===== config.mk =====
export PLATFORM = asap7
export DESIGN_NAME = int_ctrl
export DESIGN_NICKNAME = d
export VERILOG_FILES = /design/src/rtl/int_pkg.sv /design/src/rtl/int_prio_enc.sv /design/src/rtl/int_ctrl.sv
export SDC_FILE = /design/constraint.sdc
export NUM_CORES = 1
export LEC_CHECK = 0
export ABC_AREA = 1
export BUFFER_PORTS_ARGS = -buffer_cell BUFx2_ASAP7_75t_R
export CAP_MARGIN = 40
export CORE_MARGIN = 1
export CORE_UTILIZATION = 35
export CORNER = WC
export CTS_CLUSTER_DIAMETER = 5
export CTS_CLUSTER_SIZE = 12
export DETAILED_ROUTE_END_ITERATION = 8
export HOLD_SLACK_MARGIN = 8.0
export PLACE_DENSITY = 0.58
export SLEW_MARGIN = 20
export SYNTH_ARGS = -nofsm -noshare
export SYNTH_HDL_FRONTEND = slang
export SYNTH_SLANG_ARGS = --single-unit

===== constraint.sdc =====
# times in ps, capacitances in fF
create_clock -name clk -period 690 [get_ports clk]
set_clock_uncertainty 15 [all_clocks]
set_input_delay 103.5 -clock clk [delete_from_list [all_inputs] [get_ports clk]]
set_output_delay 103.5 -clock clk [all_outputs]
set_load 0.5 [all_outputs]

===== src/rtl/int_pkg.sv =====
// Shared definitions for the interrupt controller: FSM encoding and fixed source IDs.
package int_pkg;

  typedef enum logic [1:0] {
    IDLE    = 2'd0,
    REQ     = 2'd1,
    SERVICE = 2'd2
  } int_state_t;

  localparam int unsigned TRAP_ID = 0;

endpackage


===== src/rtl/int_prio_enc.sv =====
// Lowest-index-first priority encoder with a valid flag.
module int_prio_enc #(
  parameter int unsigned N = 7,
  parameter int unsigned W = 3
) (
  input  logic [N-1:0] req,
  output logic [W-1:0] idx,
  output logic         valid
);

  always_comb begin
    idx   = '0;
    valid = 1'b0;
    for (int unsigned i = 0; i < N; i++) begin
      if (req[i] && !valid) begin
        idx   = W'(i);
        valid = 1'b1;
      end
    end
  end

endmodule


===== src/rtl/int_ctrl.sv =====
// Interrupt controller: edge/level sources plus a PC-match trap, a pending register,
// a mask, and a non-nesting IDLE/REQ/SERVICE handshake with the CPU.
module int_ctrl
  import int_pkg::*;
#(
  parameter int unsigned           NUM_SRC   = 6,
  parameter logic [NUM_SRC-1:0]    EDGE_MASK = '0,
  parameter logic [31:0]           TRAP_RST  = 32'h0000419c,
  parameter int unsigned           ID_W      = 3
) (
  input  logic               clk,
  input  logic               reset,
  input  logic [NUM_SRC-1:0] irq_in,
  input  logic [31:0]        pcm,
  input  logic               cfg_we,
  input  logic               cfg_sel,
  input  logic [31:0]        cfg_wdata,
  input  logic               trap_en,
  input  logic               int_ack,
  input  logic               int_done,
  output logic               int_req,
  output logic [ID_W-1:0]    int_id,
  output logic [NUM_SRC:0]   pending
);

  int_state_t         state_q, state_d;
  logic [NUM_SRC-1:0] irq_q;
  logic [NUM_SRC-1:0] mask;
  logic [31:0]        trap_addr;
  logic [NUM_SRC:0]   set_vec;
  logic [NUM_SRC:0]   clr_vec;
  logic [ID_W-1:0]    id_d;
  logic [ID_W-1:0]    enc_idx;
  logic               enc_valid;

  always_comb begin
    set_vec          = '0;
    set_vec[TRAP_ID] = trap_en && (pcm == trap_addr);
    for (int unsigned k = 0; k < NUM_SRC; k++) begin
      set_vec[k+1] = EDGE_MASK[k] ? (irq_in[k] & ~irq_q[k]) : irq_in[k];
    end
  end

  int_prio_enc #(
    .N (NUM_SRC + 1),
    .W (ID_W)
  ) u_enc (
    .req   (pending & {mask, 1'b1}),
    .idx   (enc_idx),
    .valid (enc_valid)
  );

  always_comb begin
    state_d = state_q;
    id_d    = int_id;
    clr_vec = '0;
    case (state_q)
      IDLE: begin
        if (enc_valid) begin
          state_d = REQ;
          id_d    = enc_idx;
        end
      end
      REQ: begin
        if (int_ack) begin
          state_d = SERVICE;
          for (int unsigned i = 0; i <= NUM_SRC; i++) begin
            clr_vec[i] = (int_id == ID_W'(i));
          end
        end
      end
      SERVICE: begin
        if (int_done) state_d = IDLE;
      end
      default: state_d = IDLE;
    endcase
  end

  assign int_req = (state_q == REQ);

  always_ff @(posedge clk or posedge reset) begin
    if (reset) begin
      state_q   <= IDLE;
      int_id    <= '0;
      pending   <= '0;
      irq_q     <= '0;
      mask      <= '1;
      trap_addr <= TRAP_RST;
    end else begin
      state_q <= state_d;
      int_id  <= id_d;
      // Set is OR'd after the clear so a same-cycle event on the acked bit survives.
      pending <= (pending & ~clr_vec) | set_vec;
      irq_q   <= irq_in;
      if (cfg_we) begin
        if (cfg_sel) trap_addr <= cfg_wdata;
        else         mask      <= cfg_wdata[NUM_SRC-1:0];
      end
    end
  end

endmodule

===== asap7_excerpts/config.mk =====
# Excerpt of asap7/config.mk
# A value set with ?= is a default, which the design's own settings replace.
export DONT_USE_CELLS          = *x1p*_ASAP7* *xp*_ASAP7*
export DONT_USE_CELLS          += SDF* ICG*
export MIN_ROUTING_LAYER       ?= M2
export MIN_CLK_ROUTING_LAYER   ?= M4
export MAX_ROUTING_LAYER       ?= M7

===== asap7_excerpts/tech.lef =====
# Excerpt of asap7/lef/asap7_tech_1x_201209.lef
LAYER M2
  TYPE ROUTING ;
  DIRECTION HORIZONTAL ;
  WIDTH 0.018 ;
  PITCH 0.045 0.036 ;
END M2
LAYER M3
  TYPE ROUTING ;
  DIRECTION VERTICAL ;
  PITCH 0.036 ;
  WIDTH 0.018 ;
END M3
LAYER M4
  TYPE ROUTING ;
  DIRECTION HORIZONTAL ;
  PITCH 0.048 ;
  WIDTH 0.024 ;
END M4
LAYER M5
  TYPE ROUTING ;
  DIRECTION VERTICAL ;
  PITCH 0.048 ;
  WIDTH 0.024 ;
END M5
LAYER M6
  TYPE ROUTING ;
  DIRECTION HORIZONTAL ;
  PITCH 0.064 ;
  WIDTH 0.032 ;
END M6
LAYER M7
  TYPE ROUTING ;
  DIRECTION VERTICAL ;
  PITCH 0.064 ;
  WIDTH 0.032 ;
  TYPE ROUTING ;
  DIRECTION VERTICAL ;
END M7
# Excerpt of asap7/lef/asap7sc7p5t_28_R_1x_220121a.lef
SITE asap7sc7p5t
  CLASS CORE ;
  SIZE 0.054 BY 0.270 ;
END asap7sc7p5t

===== asap7_excerpts/setRC.tcl =====
# Excerpt of asap7/setRC.tcl
# kohm/um and fF/um, for estimates until the routed wires are extracted.
set_layer_rc -layer M2 -resistance 4.62311E-02 -capacitance 1.84542E-01
set_layer_rc -layer M3 -resistance 3.63251E-02 -capacitance 1.53955E-01
set_layer_rc -layer M4 -resistance 2.03083E-02 -capacitance 1.89434E-01
set_layer_rc -layer M5 -resistance 1.93005E-02 -capacitance 1.71593E-01
set_layer_rc -layer M6 -resistance 1.18619E-02 -capacitance 1.76146E-01
set_layer_rc -layer M7 -resistance 1.25311E-02 -capacitance 1.47030E-01
set_wire_rc -signal -resistance 3.23151E-02 -capacitance 1.73323E-01
set_wire_rc -clock -resistance 5.13971E-02 -capacitance 1.44549E-01

===== asap7_excerpts/cells.lib =====
/* An excerpt, not the whole library; the values are those that the flow read. Cells: for some kinds
   of gate, the type with the most instances after synthesis (run 1). Some cells of the worst setup
   path after layout (run 1) are included. Delay tables are given for some arcs of that path, cut to
   the rows and columns near its slews and loads. Further tables are examples, with their first few
   index points only. Units and nominal conditions, the same in each file, are given once. Other
   cells, attributes and tables are omitted. */
/* asap7/lib/NLDM/asap7sc7p5t_AO_RVT_SS_nldm_211120.lib.gz */
library (asap7sc7p5t_AO_RVT_SS_nldm_211120) {
  delay_model : table_lookup;
  capacitive_load_unit (1,ff);
  leakage_power_unit : "1pW";
  time_unit : "1ps";
  voltage_unit : "1V";
  nom_temperature : 100;
  nom_voltage : 0.63;
  operating_conditions (PVT_0P63V_100C) {
    process : 1;
    temperature : 100;
    voltage : 0.63;
  }
  cell (AO21x1_ASAP7_75t_R) {
    area : 0.08748;
    leakage_power () {
      value : 1595.57;
    }
    pin (Y) {
      direction : output;
      function : "(A1 * A2) + (B)";
    }
    pin (A1) {
      direction : input;
      capacitance : 0.514506;
    }
    pin (A2) {
      direction : input;
      capacitance : 0.528252;
    }
    pin (B) {
      direction : input;
      capacitance : 0.529141;
    }
  }
}
/* asap7/lib/NLDM/asap7sc7p5t_INVBUF_RVT_SS_nldm_220122.lib.gz */
library (asap7sc7p5t_INVBUF_RVT_SS_nldm_211120) {
  lu_table_template (delay_template_7x7_x1) {
    variable_1 : input_net_transition;
    variable_2 : total_output_net_capacitance;
  }
  cell (BUFx2_ASAP7_75t_R) {
    area : 0.0729;
    pin (Y) {
      direction : output;
      function : "A";
      timing () {
        related_pin : "A";
        timing_sense : positive_unate;
        timing_type : combinational;
        cell_fall (delay_template_7x7_x1) {
          index_1 ("20, 40, 80");
          index_2 ("1.44, 2.88");
          values ( \
            "32.9584, 37.607", \
            "39.9892, 44.6455", \
            "51.0861, 56.051" \
          );
        }
      }
    }
    pin (A) {
      direction : input;
      capacitance : 0.5065;
    }
  }
  cell (INVx1_ASAP7_75t_R) {
    area : 0.04374;
    pin (Y) {
      direction : output;
      function : "!A";
      timing () {
        related_pin : "A";
        timing_sense : negative_unate;
        timing_type : combinational;
        cell_rise (delay_template_7x7_x1) {
          index_1 ("40, 80, 160");
          index_2 ("0.72, 1.44, 2.88");
          values ( \
            "20.1677, 26.8262, 36.9058", \
            "26.7299, 36.0015, 49.924", \
            "35.0102, 47.861, 67.3146" \
          );
        }
      }
    }
    pin (A) {
      direction : input;
      capacitance : 0.578766;
    }
  }
}
/* asap7/lib/NLDM/asap7sc7p5t_SEQ_RVT_SS_nldm_220123.lib */
library (asap7sc7p5t_SEQ_RVT_SS_nldm_220123) {
  lu_table_template (delay_template_7x7) {
    variable_1 : input_net_transition;
    variable_2 : total_output_net_capacitance;
  }
  power_lut_template (passive_power_template_7x1) {
    variable_1 : input_transition_time;
  }
  cell (DFFASRHQNx1_ASAP7_75t_R) {
    area : 0.37908;
    leakage_power () {
      value : 4004.39;
    }
    pin (QN) {
      direction : output;
      function : "IQN";
      timing () {
        related_pin : "CLK";
        timing_sense : non_unate;
        timing_type : rising_edge;
        cell_fall (delay_template_7x7) {
          index_1 ("40, 80");
          index_2 ("0.72, 1.44");
          values ( \
            "92.7843, 102.134", \
            "103.8, 113.186" \
          );
        }
      }
    }
    pin (CLK) {
      direction : input;
      capacitance : 0.433982;
      internal_power () {
        when : "(!D * !RESETN * !SETN * !QN)";
        rise_power (passive_power_template_7x1) {
          index_1 ("5, 10, 20");
          values ( \
            "0.212268, 0.210696, 0.208206" \
          );
        }
      }
    }
    pin (D) {
      direction : input;
      capacitance : 0.527811;
    }
    pin (RESETN) {
      direction : input;
      capacitance : 0.704025;
    }
    pin (SETN) {
      direction : input;
      capacitance : 1.02641;
    }
    ff (IQN,IQNN) {
      clear : "!SETN";
      clocked_on : "CLK";
      next_state : "!D";
      preset : "!RESETN";
    }
  }
}
/* asap7/lib/NLDM/asap7sc7p5t_SIMPLE_RVT_SS_nldm_211120.lib.gz */
library (asap7sc7p5t_SIMPLE_RVT_SS_nldm_211120) {
  lu_table_template (delay_template_7x7_x1) {
    variable_1 : input_net_transition;
    variable_2 : total_output_net_capacitance;
  }
  cell (NOR2x1_ASAP7_75t_R) {
    area : 0.08748;
    leakage_power () {
      value : 1352.53;
    }
    pin (Y) {
      direction : output;
      function : "(!A * !B)";
    }
    pin (A) {
      direction : input;
      capacitance : 0.940205;
    }
    pin (B) {
      direction : input;
      capacitance : 0.955654;
    }
  }
  cell (NOR2x2_ASAP7_75t_R) {
    area : 0.1458;
    pin (Y) {
      direction : output;
      function : "(!A * !B)";
      timing () {
        related_pin : "B";
        timing_sense : negative_unate;
        timing_type : combinational;
        cell_fall (delay_template_7x7_x1) {
          index_1 ("40, 80");
          index_2 ("2.88, 5.76");
          values ( \
            "25.9905, 34.0992", \
            "35.3628, 46.5631" \
          );
        }
      }
    }
    pin (A) {
      direction : input;
      capacitance : 1.81013;
    }
    pin (B) {
      direction : input;
      capacitance : 1.92722;
    }
  }
  cell (XOR2x2_ASAP7_75t_R) {
    area : 0.16038;
    leakage_power () {
      value : 3291.53;
    }
    pin (Y) {
      direction : output;
      function : "(A * !B) + (!A * B)";
    }
    pin (A) {
      direction : input;
      capacitance : 0.847255;
    }
    pin (B) {
      direction : input;
      capacitance : 0.901156;
    }
  }
}

; ---- Word level (Yosys, flattened, before mapping)
; Cells that the tools add are included.
[word_totals]
inputBits = 77
out_inout_bits = 11
wordCells = 60
ff_bits = 50
[classes]
n_mux = 19
n_bitwise = 5
eq_ne = 12
n_reduce_logical = 19
[ops]
columns = operator, n
row1 = $eq A32 B32 Y1, 1
row2 = $and A7 B7 Y7, 2
row3 = $mux W7, 2
row4 = $mux W2, 5
row5 = $eq A3 B3 Y1 const B, 3
row6 = $mux W3, 3
row7 = $mux W1, 8
row8 = $logic_and A1 B1 Y1, 7
row9 = $not A7 Y7, 1
row10 = $or A7 B7 Y7, 1
row11 = $eq A3 B2 Y1 const B, 2
row12 = $logic_not A1 Y1, 6
row13 = $ne A2 B2 Y1 const B, 3
row14 = $pmux W2 S3, 1
row15 = $reduce_and A2 Y1, 3
row16 = $eq A3 B1 Y1 const B, 1
row17 = $logic_not A3 Y1, 1
row18 = $reduce_and A3 Y1, 1
row19 = $eq A2 B1 Y1 const B, 1
row20 = $eq A2 B2 Y1 const B, 1
row21 = $logic_not A2 Y1, 1
row22 = $not A1 Y1, 1

; ---- Longest topological paths before layout
; Gate-level depths: netlist (run 1).
[logic_depth]
depth_word = 22
depth_mapped = 7
ltp_nobuf = 7

; ---- By module
; Synthesis (run 1) repeated with hierarchy kept, for this count alone.
[hier_totals]
cells_unflattened = 264
hier_area_um2 = 40.605
[modules_own_cells]
columns = module, seq_area_each_um2, n_inst, area_each_um2, cells_each
row1 = int_ctrl, 18.954, 1, 38.506, 244
row2 = int_prio_enc, 0.000, 1, 2.100, 20

; ---- Worst setup path before layout (run 1)
; OpenSTA, ideal clock, no wires.
[synth_path]
path_kind = reg-to-reg
start = reg pending[1]
end = reg int_id[0]
stages_incl_launch_ff = 7
arrival_time_ps = 270.6
t_required_ps = 639.0
n_path_buf = 0
setup_ps = 36.0
synth_period_minus_slack_ps = 321.7
slack_ps = 368.3
path_cell_list = DFFASRHQNx1 NOR2x2 NOR2x2 NAND2x2 OAI21x1 AND2x2 AOI21x1
[synth_between]
elab_chain_cells = 19
elab_cells_between_ends = 25
classes_between = mux: 12 / bitwise: 1 / reduce/logical: 12
[synth_rtl]
columns = element, line_no
row1 = start: declaration, int_ctrl.sv:23  ; output logic [NUM_SRC:0] pending
row2 = start signal: assignment, int_ctrl.sv:93  ; pending <= (pending & ~clr_vec) | set_vec;
row3 = $and A7 B7 Y7 (*), int_ctrl.sv:48  ; .req (pending & {mask, 1'b1}),
row4 = $logic_and A1 B1 Y1 (*), int_prio_enc.sv:15  ; if (req[i] && !valid) begin
row5 = $mux W1, int_prio_enc.sv:15
row6 = $logic_not A1 Y1, int_prio_enc.sv:15
row7 = $logic_and A1 B1 Y1, int_prio_enc.sv:15
row8 = $mux W1, int_prio_enc.sv:15
row9 = $logic_not A1 Y1, int_prio_enc.sv:15
row10 = $logic_and A1 B1 Y1, int_prio_enc.sv:15
row11 = (+3 left out), -
row12 = $mux W1, int_prio_enc.sv:15
row13 = $logic_not A1 Y1, int_prio_enc.sv:15
row14 = $logic_and A1 B1 Y1, int_prio_enc.sv:15
row15 = $mux W1, int_prio_enc.sv:15
row16 = $logic_not A1 Y1, int_prio_enc.sv:15
row17 = $logic_and A1 B1 Y1, int_prio_enc.sv:15
row18 = $mux W1, int_prio_enc.sv:15
row19 = $reduce_and A2 Y1 (no source line), -
row20 = end signal: assignment, int_ctrl.sv:91  ; int_id <= id_d;
row21 = end: declaration, int_ctrl.sv:22  ; output logic [ID_W-1:0] int_id,
; Every way passes the cells marked *; elsewhere a longest branch is shown, timed or not.
; A chain may end at the register's enable or synchronous reset.

; ---- Worst setup path after layout (run 1)
[layout_path]
start = reg state_q[1]
end = out int_req
[layout_between]
elab_chain_cells = 1
[layout_rtl]
columns = element, line_no
row1 = start: declaration, int_ctrl.sv:26  ; int_state_t state_q, state_d;
row2 = start signal: assignment, int_ctrl.sv:90  ; state_q <= state_d;
row3 = $eq A2 B1 Y1, int_ctrl.sv:79  ; assign int_req = (state_q == REQ);
row4 = end: declaration, int_ctrl.sv:21  ; output logic int_req,
; No other way between the ends.

; ---- The excerpt's cells in the synthesized netlist (run 1)
[synth_cell_usage]
columns = cell, n, area_um2
row1 = DFFASRHQNx1, 50, 18.954
row2 = NOR2x1, 47, 4.112
row3 = AO21x1, 37, 3.237
row4 = XOR2x2, 32, 5.132
row5 = INVx1, 23, 1.006
row6 = BUFx2, 4, 0.292
row7 = NOR2x2, 3, 0.437
row8 = types not in the excerpt (18), 74, 7.115
row9 = total, 270, 40.285

; ---- Worst setup path after layout (run 1), arc by arc
; With extracted wires. A load is pins plus wire; the timer also models wire resistance, so a delay can differ from the table's value at that load.
[layout_launch]
path_kind = reg-to-output
launch_clk_at_ps = 84.9
[layout_arcs]
columns = cell, arc, edge_in_out, wire_delay_in_ps, in_slew_ps, load_fF, cell_delay_ps
row1 = DFFASRHQNx1, CLK->QN, rise->fall, 0.0, 44.5, 1.39, 102.6
row2 = INVx1, A->Y, fall->rise, 0.2, 43.8, 2.71, 36.8
row3 = NOR2x2, B->Y, rise->fall, 0.2, 48.6, 3.11, 28.6
row4 = BUFx2, A->Y, fall->fall, 0.3, 34.8, 0.62, 35.5
[layout_capture]
arrival_time_ps = 289.1
t_required_ps = 571.5
slack_ps = 282.4

==> impl_metrics.toml, run 1 <==
[logic_synthesis]
yosysWarnings = 1
yosysMostFrequentCell = "DFFASRHQNx1"
yosysTopAreaCell = "DFFASRHQNx1"
yosysSeqAreaShare = 0.471
synthArstFlopShare = 1.00
syn_area_sq_um = 40.3
netlist.area_leader.share = 0.471
ys_ff_latch = 50
synthTopCellsByArea = "DFFASRHQNx1 47%, XOR2x2 13%, NOR2x1 10%"
yosysUniqueCellTypes = 25
synthTopCellsByCount = "50 x DFFASRHQNx1, 47 x NOR2x1, 37 x AO21x1, 32 x XOR2x2, 28 x NAND2x1"
ys.flop_type = "DFFASRHQNx1"
syn_inst = 270
avgSynthCellArea_sq_um = 0.149

[global_routing]
grt-ovfl-total = 0
grt_pass1_wl_microns = 1230
grt_pass1_vias = 2763
grt_usage = 0.0582
grt_max_degree = 45

[final_layout]
drive_gt1_frac = 0.370
insertedDiodeCount = 0
area_growth_syn_to_layout_pct = 27.7
nNetsFinal = 484
final_cells = 486

[worst_setup_path]
crit_fanout = 5
path_class = "reg -> out"
endpoint_kind = "output pin"
arrival_ps = 289
crit_path_start_kind = "register"
cp.required_ps = 572

[detailed_routing]
drcViolationCount = 0
vias = 2620
routedWlPerCell_microns = 1.51
viasPerCell = 5.39
drt-initial-drc-count = 68
ant_nets = 0
routed_wl_microns = 733
firstDrtPassIters = 3

[placed_design]
dp_cells = 478
io_buffer_count = 87
hpwl_microns = 594
gp_congestion = 0.504

[sta]
worst_pin_slew_ps = 191
fin_crit_sh = 0.591
fin_setup_tns_ps = 0
finalMaxSlewViolations = 0
setup_viol = 0
max_freq_ghz = 2.45
period_needed_ps = 408
grt_setup_unrepaired = "no"
worst_hold_slack_ps = 18.9
hold_violations = 0
maxSlewHeadroom = 0.404

[clock_tree]
clk_pin_slew_ps = 45
numCtsBuffers = 5
cts.sinks = 50
insertion_delay_ps = 85
post-cts-setup-buffers = 0
cts_buffer_depth = 2
cts_tree = "built"
cts_resized = 0
holdBufCountCts = 0
cts_root_buf = "BUFx4"
htreeDepth = 2

[power_and_ir_drop]
power_density_nw_per_um2 = 3710
ir_drop_mv = 1.43
p_leak_uw = 0.444

[die]
die_area_sq_um = 162
io_pins = 88
num_rows = 39
coreArea_sq_um = 113
fp.dieW_microns = 12.7
die_y_microns = 12.7
initial_core_util = 0.358

[run]
cap_viol_max_count = 0

[min_path]
holdCritPathClass = "in -> reg"

[status]
status = "finished clean"
## where the power goes
part | internal [uW] | switching [uW] | total (uW) | leakage [uW]
logic | 37.6 | 31.9 | 69.8 | 0.306
registers | 71.1 | 10.9 | 82.1 | 0.122
clock network | 16.4 | 22.7 | 39.1 | 0.0157
## sequential cells by signal (all words and copies together) (netlist names)
register   count
int_id         3
trap_addr     32
state_q        2
pending        7
mask           6
## layer usage
| metal | vias up | track usage | wire length [microns] |
|---|---|---|---|
| M7 | - | 0 | 0 |
| M6 | 0 | 0 | 0 |
| M5 | 0 | 0.0292 | 52 |
| M4 | 57 | 0.0234 | 58 |
| M3 | 117 | 0.107 | 328 |
| M2 | 1378 | 0.129 | 293 |
| M1 | 1068 | - | - |
## critical path, stage by stage, from the launching register on
cell	delay (ps)
DFFASRHQNx1	103
INVx1	37
NOR2x2	29
BUFx2	35
## worst paths after layout
| kind | start | end | slack [ps] | depth (start not counted) |
|---|---|---|---|---|
| worst max-delay path | state_q[1] | int_req | 282 | 3 |
| worst min-delay path | irq_in[0] | pending[1] | 19 | 3 |
| worst max register to register | pending[2] | int_id[0] | 353 | 7 |
| worst min register to register | pending[5] | pending[5] | 75 | 1 |
| max in group asynchronous | reset | trap_addr[25] | 467 | 3 |
| min in group asynchronous | reset | pending[3] | 40 | 2 |
## kinds of logic (layout without fill, tap and decap cells)
family	after synthesis	in the layout	share of synthesized area
AOI/OAI and AO/OA	56	56	0.134
DFF	50	50	0.471
and+or+nand+nor	96	96	0.217
xor gates and xnor gates	32	32	0.127
other	1	50	0.00109
buffers and inverters	35	124	0.0503
## area by class of cell
cell class	count	area [sq um]
Clock buffer	6	0.714
Inverter	27	1.30
Timing Repair Buffer	89	6.56
Tie cell	50	2.19
Sequential cell	50	19.0
Tap cell	78	2.27
Multi-Input combinational cell	184	19.3
Fill cell	616	61.1
Clock inverter	2	0.190
## cell usage in the layout (no fill, tap or decap), types with 3 or more instances in the layout
cell type    Yosys  final
NAND2x1         28     28
AND3x1          10     10
AND2x2           4      4
TIEHIx1          1     50
INVx1           23     22
DFFASRHQNx1     50     50
AO21x1          37     37
NOR2x1          47     47
INVx3            2      3
BUFx2            4     88
XOR2x2          32     32
OAI21x1          7      7
AOI21x1          3      3
NOR2x2           3      3
OA21x2           6      6
BUFx4            0      5
## through the flow
stage | util | setup WS (ps) | total power (uW) | area (sq um)
2_1_floorplan | - | 234 | 139 | 42.4
3_3_place_gp | 0.449 | 281 | 154 | 50.5
3_5_place_dp | 0.449 | 279 | 155 | 50.5
4_1_cts | 0.457 | 279 | 193 | 51.4
5_1_grt | 0.457 | 268 | 201 | 51.4
6_report | 0.457 | 282 | 191 | 51.4
Note: power is estimated with default switching activity, not from simulation.
==> inputs of run 2 (changes only) <==
Settings changed: PLACE_DENSITY 0.58 to 0.6.
Clock period 690 ps to 370 ps, I/O delays scaled along.
==> run 2 against run 1 <==
Effect of this change: first-iteration DRC count fell by 44%; clock-buffer cell count rose by 1; worst hold slack got worse by 5.2 ps; sequential share of layout area fell by 4.4 points; final area rose by 13%; clock power rose by 93%; critical endpoint unchanged; highest routed layer unchanged.
==> impl_metrics.toml, run 2 (synthesis gave the netlist of run 1 again) <==
[sta]
maxSlewHeadroom = 0.527
timing.final.ws_setup_ps = 12.1
worst_pin_slew_ps = 151
max_freq_ghz = 2.79
setup_viol = 0
finalMaxSlewViolations = 0
period_needed_ps = 358
fin_crit_sh = 0.967
fin_setup_tns_ps = 0
grt_setup_unrepaired = "no"
hold_violations = 0

[global_routing]
grt_pass1_vias = 3214
grt_max_degree = 20
grt-ovfl-total = 0
grt_usage = 0.0653
grt_pass1_wl_microns = 1400

[worst_setup_path]
crit_path_start_kind = "register"
cp.required_ps = 300
crit_family = "flip-flops"
max_stage_delay_ps = 101
path_cells = "INVx1 > NOR2x2 > BUFx2"
slowest_stage = "DFFASRHQNx1"
endpoint_kind = "output pin"
arrival_ps = 287
cp_num_buf_inv = 2
path_class = "reg -> out"
startpoint = "state_q[1]"
reg2reg_setup_slack_ps = 39
critical_path.endpoint = "int_req"
reg2reg_depth = 6
r2r-start = "pending[1]"
timing.rr.end = "int_id[0]"
crit_fanout = 5
worst-path-stages = 3

[final_layout]
insertedDiodeCount = 0
drive_gt1_frac = 0.483
nNetsFinal = 574
layout_common_cells = "173 x BUFx2, 50 x DFFASRHQNx1, 50 x TIEHIx1"
top_register = "trap_addr"
reg_top3 = "trap_addr: 32 flops, pending: 7 flops, mask: 6 flops"
final_common_cell = "BUFx2"
fillers = 617
largest_reg_flops = 32
area_growth_syn_to_layout_pct = 44.9

[status]
status = "finished clean"

[power_and_ir_drop]
power_density_nw_per_um2 = 6410
seqPwrFrac = 0.408
comb_power_share = 0.391
ir_drop_mv = 3.75
swShare = 0.328
p_leak_uw = 0.545
power_report.internal_total_uw = 251
total_power_uw = 374
p_clk_frac = 0.201
p_switching_uw = 123

[placed_design]
dp_slack_ps = 36.5
io_buffer_count = 87
hpwl_microns = 608
gp_congestion = 0.509

[die]
die_y_microns = 12.7
initial_core_util = 0.358
coreArea_sq_um = 113
die_area_sq_um = 162
io_pins = 88
fp.dieW_microns = 12.7
num_rows = 39

[detailed_routing]
routed_wl_microns = 813
vias = 2998
drt-initial-drc-count = 38
routedWlPerCell_microns = 1.41
ant_nets = 0
drcViolationCount = 0
firstDrtPassIters = 3
viasPerCell = 5.21

[clock_tree]
numCtsBuffers = 5
cts_tree = "built"
clk_pin_slew_ps = 43
cts_root_buf = "BUFx4"
insertion_delay_ps = 84
htreeDepth = 2
cts.sinks = 50
cts_buffer_depth = 2

[run]
cap_viol_max_count = 0

[min_path]
holdCritPathClass = "in -> reg"
[run 2: changes by cell type in the layout (fill, tap and decap cells not counted)]
cell / change
BUFx2: +85
BUFx6f: +5
BUFx10: +1
INVx4: -1
INVx5: -1
[run 2: worst register-to-register path, delay by kind of cell, from the launching register on]
family / cells / stage delay, ps
and+or+nand+nor: 4 / 125
AOI/OAI and AO/OA: 2 / 48
DFF: 1 / 123
[run 2: power by group through the flow]
stage / Combinational, uW / Sequential, uW / Clock (uW)
6_report: 146 / 153 / 75.3
3_3_place_gp: 134 / 155 / 0
4_1_cts: 147 / 153 / 78.2
2_1_floorplan: 104 / 154 / 0
5_1_grt: 155 / 154 / 80.7
3_5_place_dp: 134 / 156 / 0
[run 2: how the worst min path moves through the flow]
| stage | startpoint | end | slack (ps) | cells after the start |
|---|---|---|---|---|
| 4_1_cts | cfg_wdata[3] | trap_addr[3] | 8 | 3 |
| 5_1_grt | cfg_wdata[4] | mask[4] | 10 | 3 |
| 3_3_place_gp | reset | pending[2] | 70 | 2 |
| 3_5_place_dp | reset | pending[3] | 69 | 2 |
| 6_report | cfg_wdata[4] | mask[4] | 14 | 3 |
| 2_1_floorplan | irq_in[0] | pending[1] | 42 | 2 |
[run 2: timing repair]
item                                   CTS  global route
setup buffers                            0             0
resized for setup                        0             0
endpoints found under the hold margin   62             4
hold buffers                            81             4
[run 2: cell type report]
cell class / count / area, sq um / share of cell area
clock buffers: 7 / 0.919 / 0.0157
flip-flops and latches: 50 / 19.0 / 0.325
multi-input cells: 184 / 19.3 / 0.330
well taps: 78 / 2.27 / 0.0390
tie cells: 50 / 2.19 / 0.0375
inverters: 27 / 1.30 / 0.0222
repair buffers: 179 / 13.5 / 0.231
[run 2: layer usage]
metal / GRT usage / up-vias / wire length, microns
M3: 0.124 / 138 / 368
M5: 0.0265 / 0 / 41
M6: 0 / 0 / 0
M7: 0 / - / 0
M1: - / 1247 / -
M4: 0.0237 / 45 / 62
M2: 0.148 / 1568 / 341
[run 2: through the flow]
stage | area (sq um) | utilization | hold slack, ps | instances
after floorplan | 42.4 | - | 42.5 | 319
after global routing | 58.4 | 0.519 | 10.0 | 575
after detailed placement | 51.3 | 0.455 | 68.6 | 483
after global placement | 51.3 | 0.455 | 69.6 | 483
final | 58.4 | 0.519 | 13.7 | 575
after CTS | 58.1 | 0.516 | 8.36 | 571
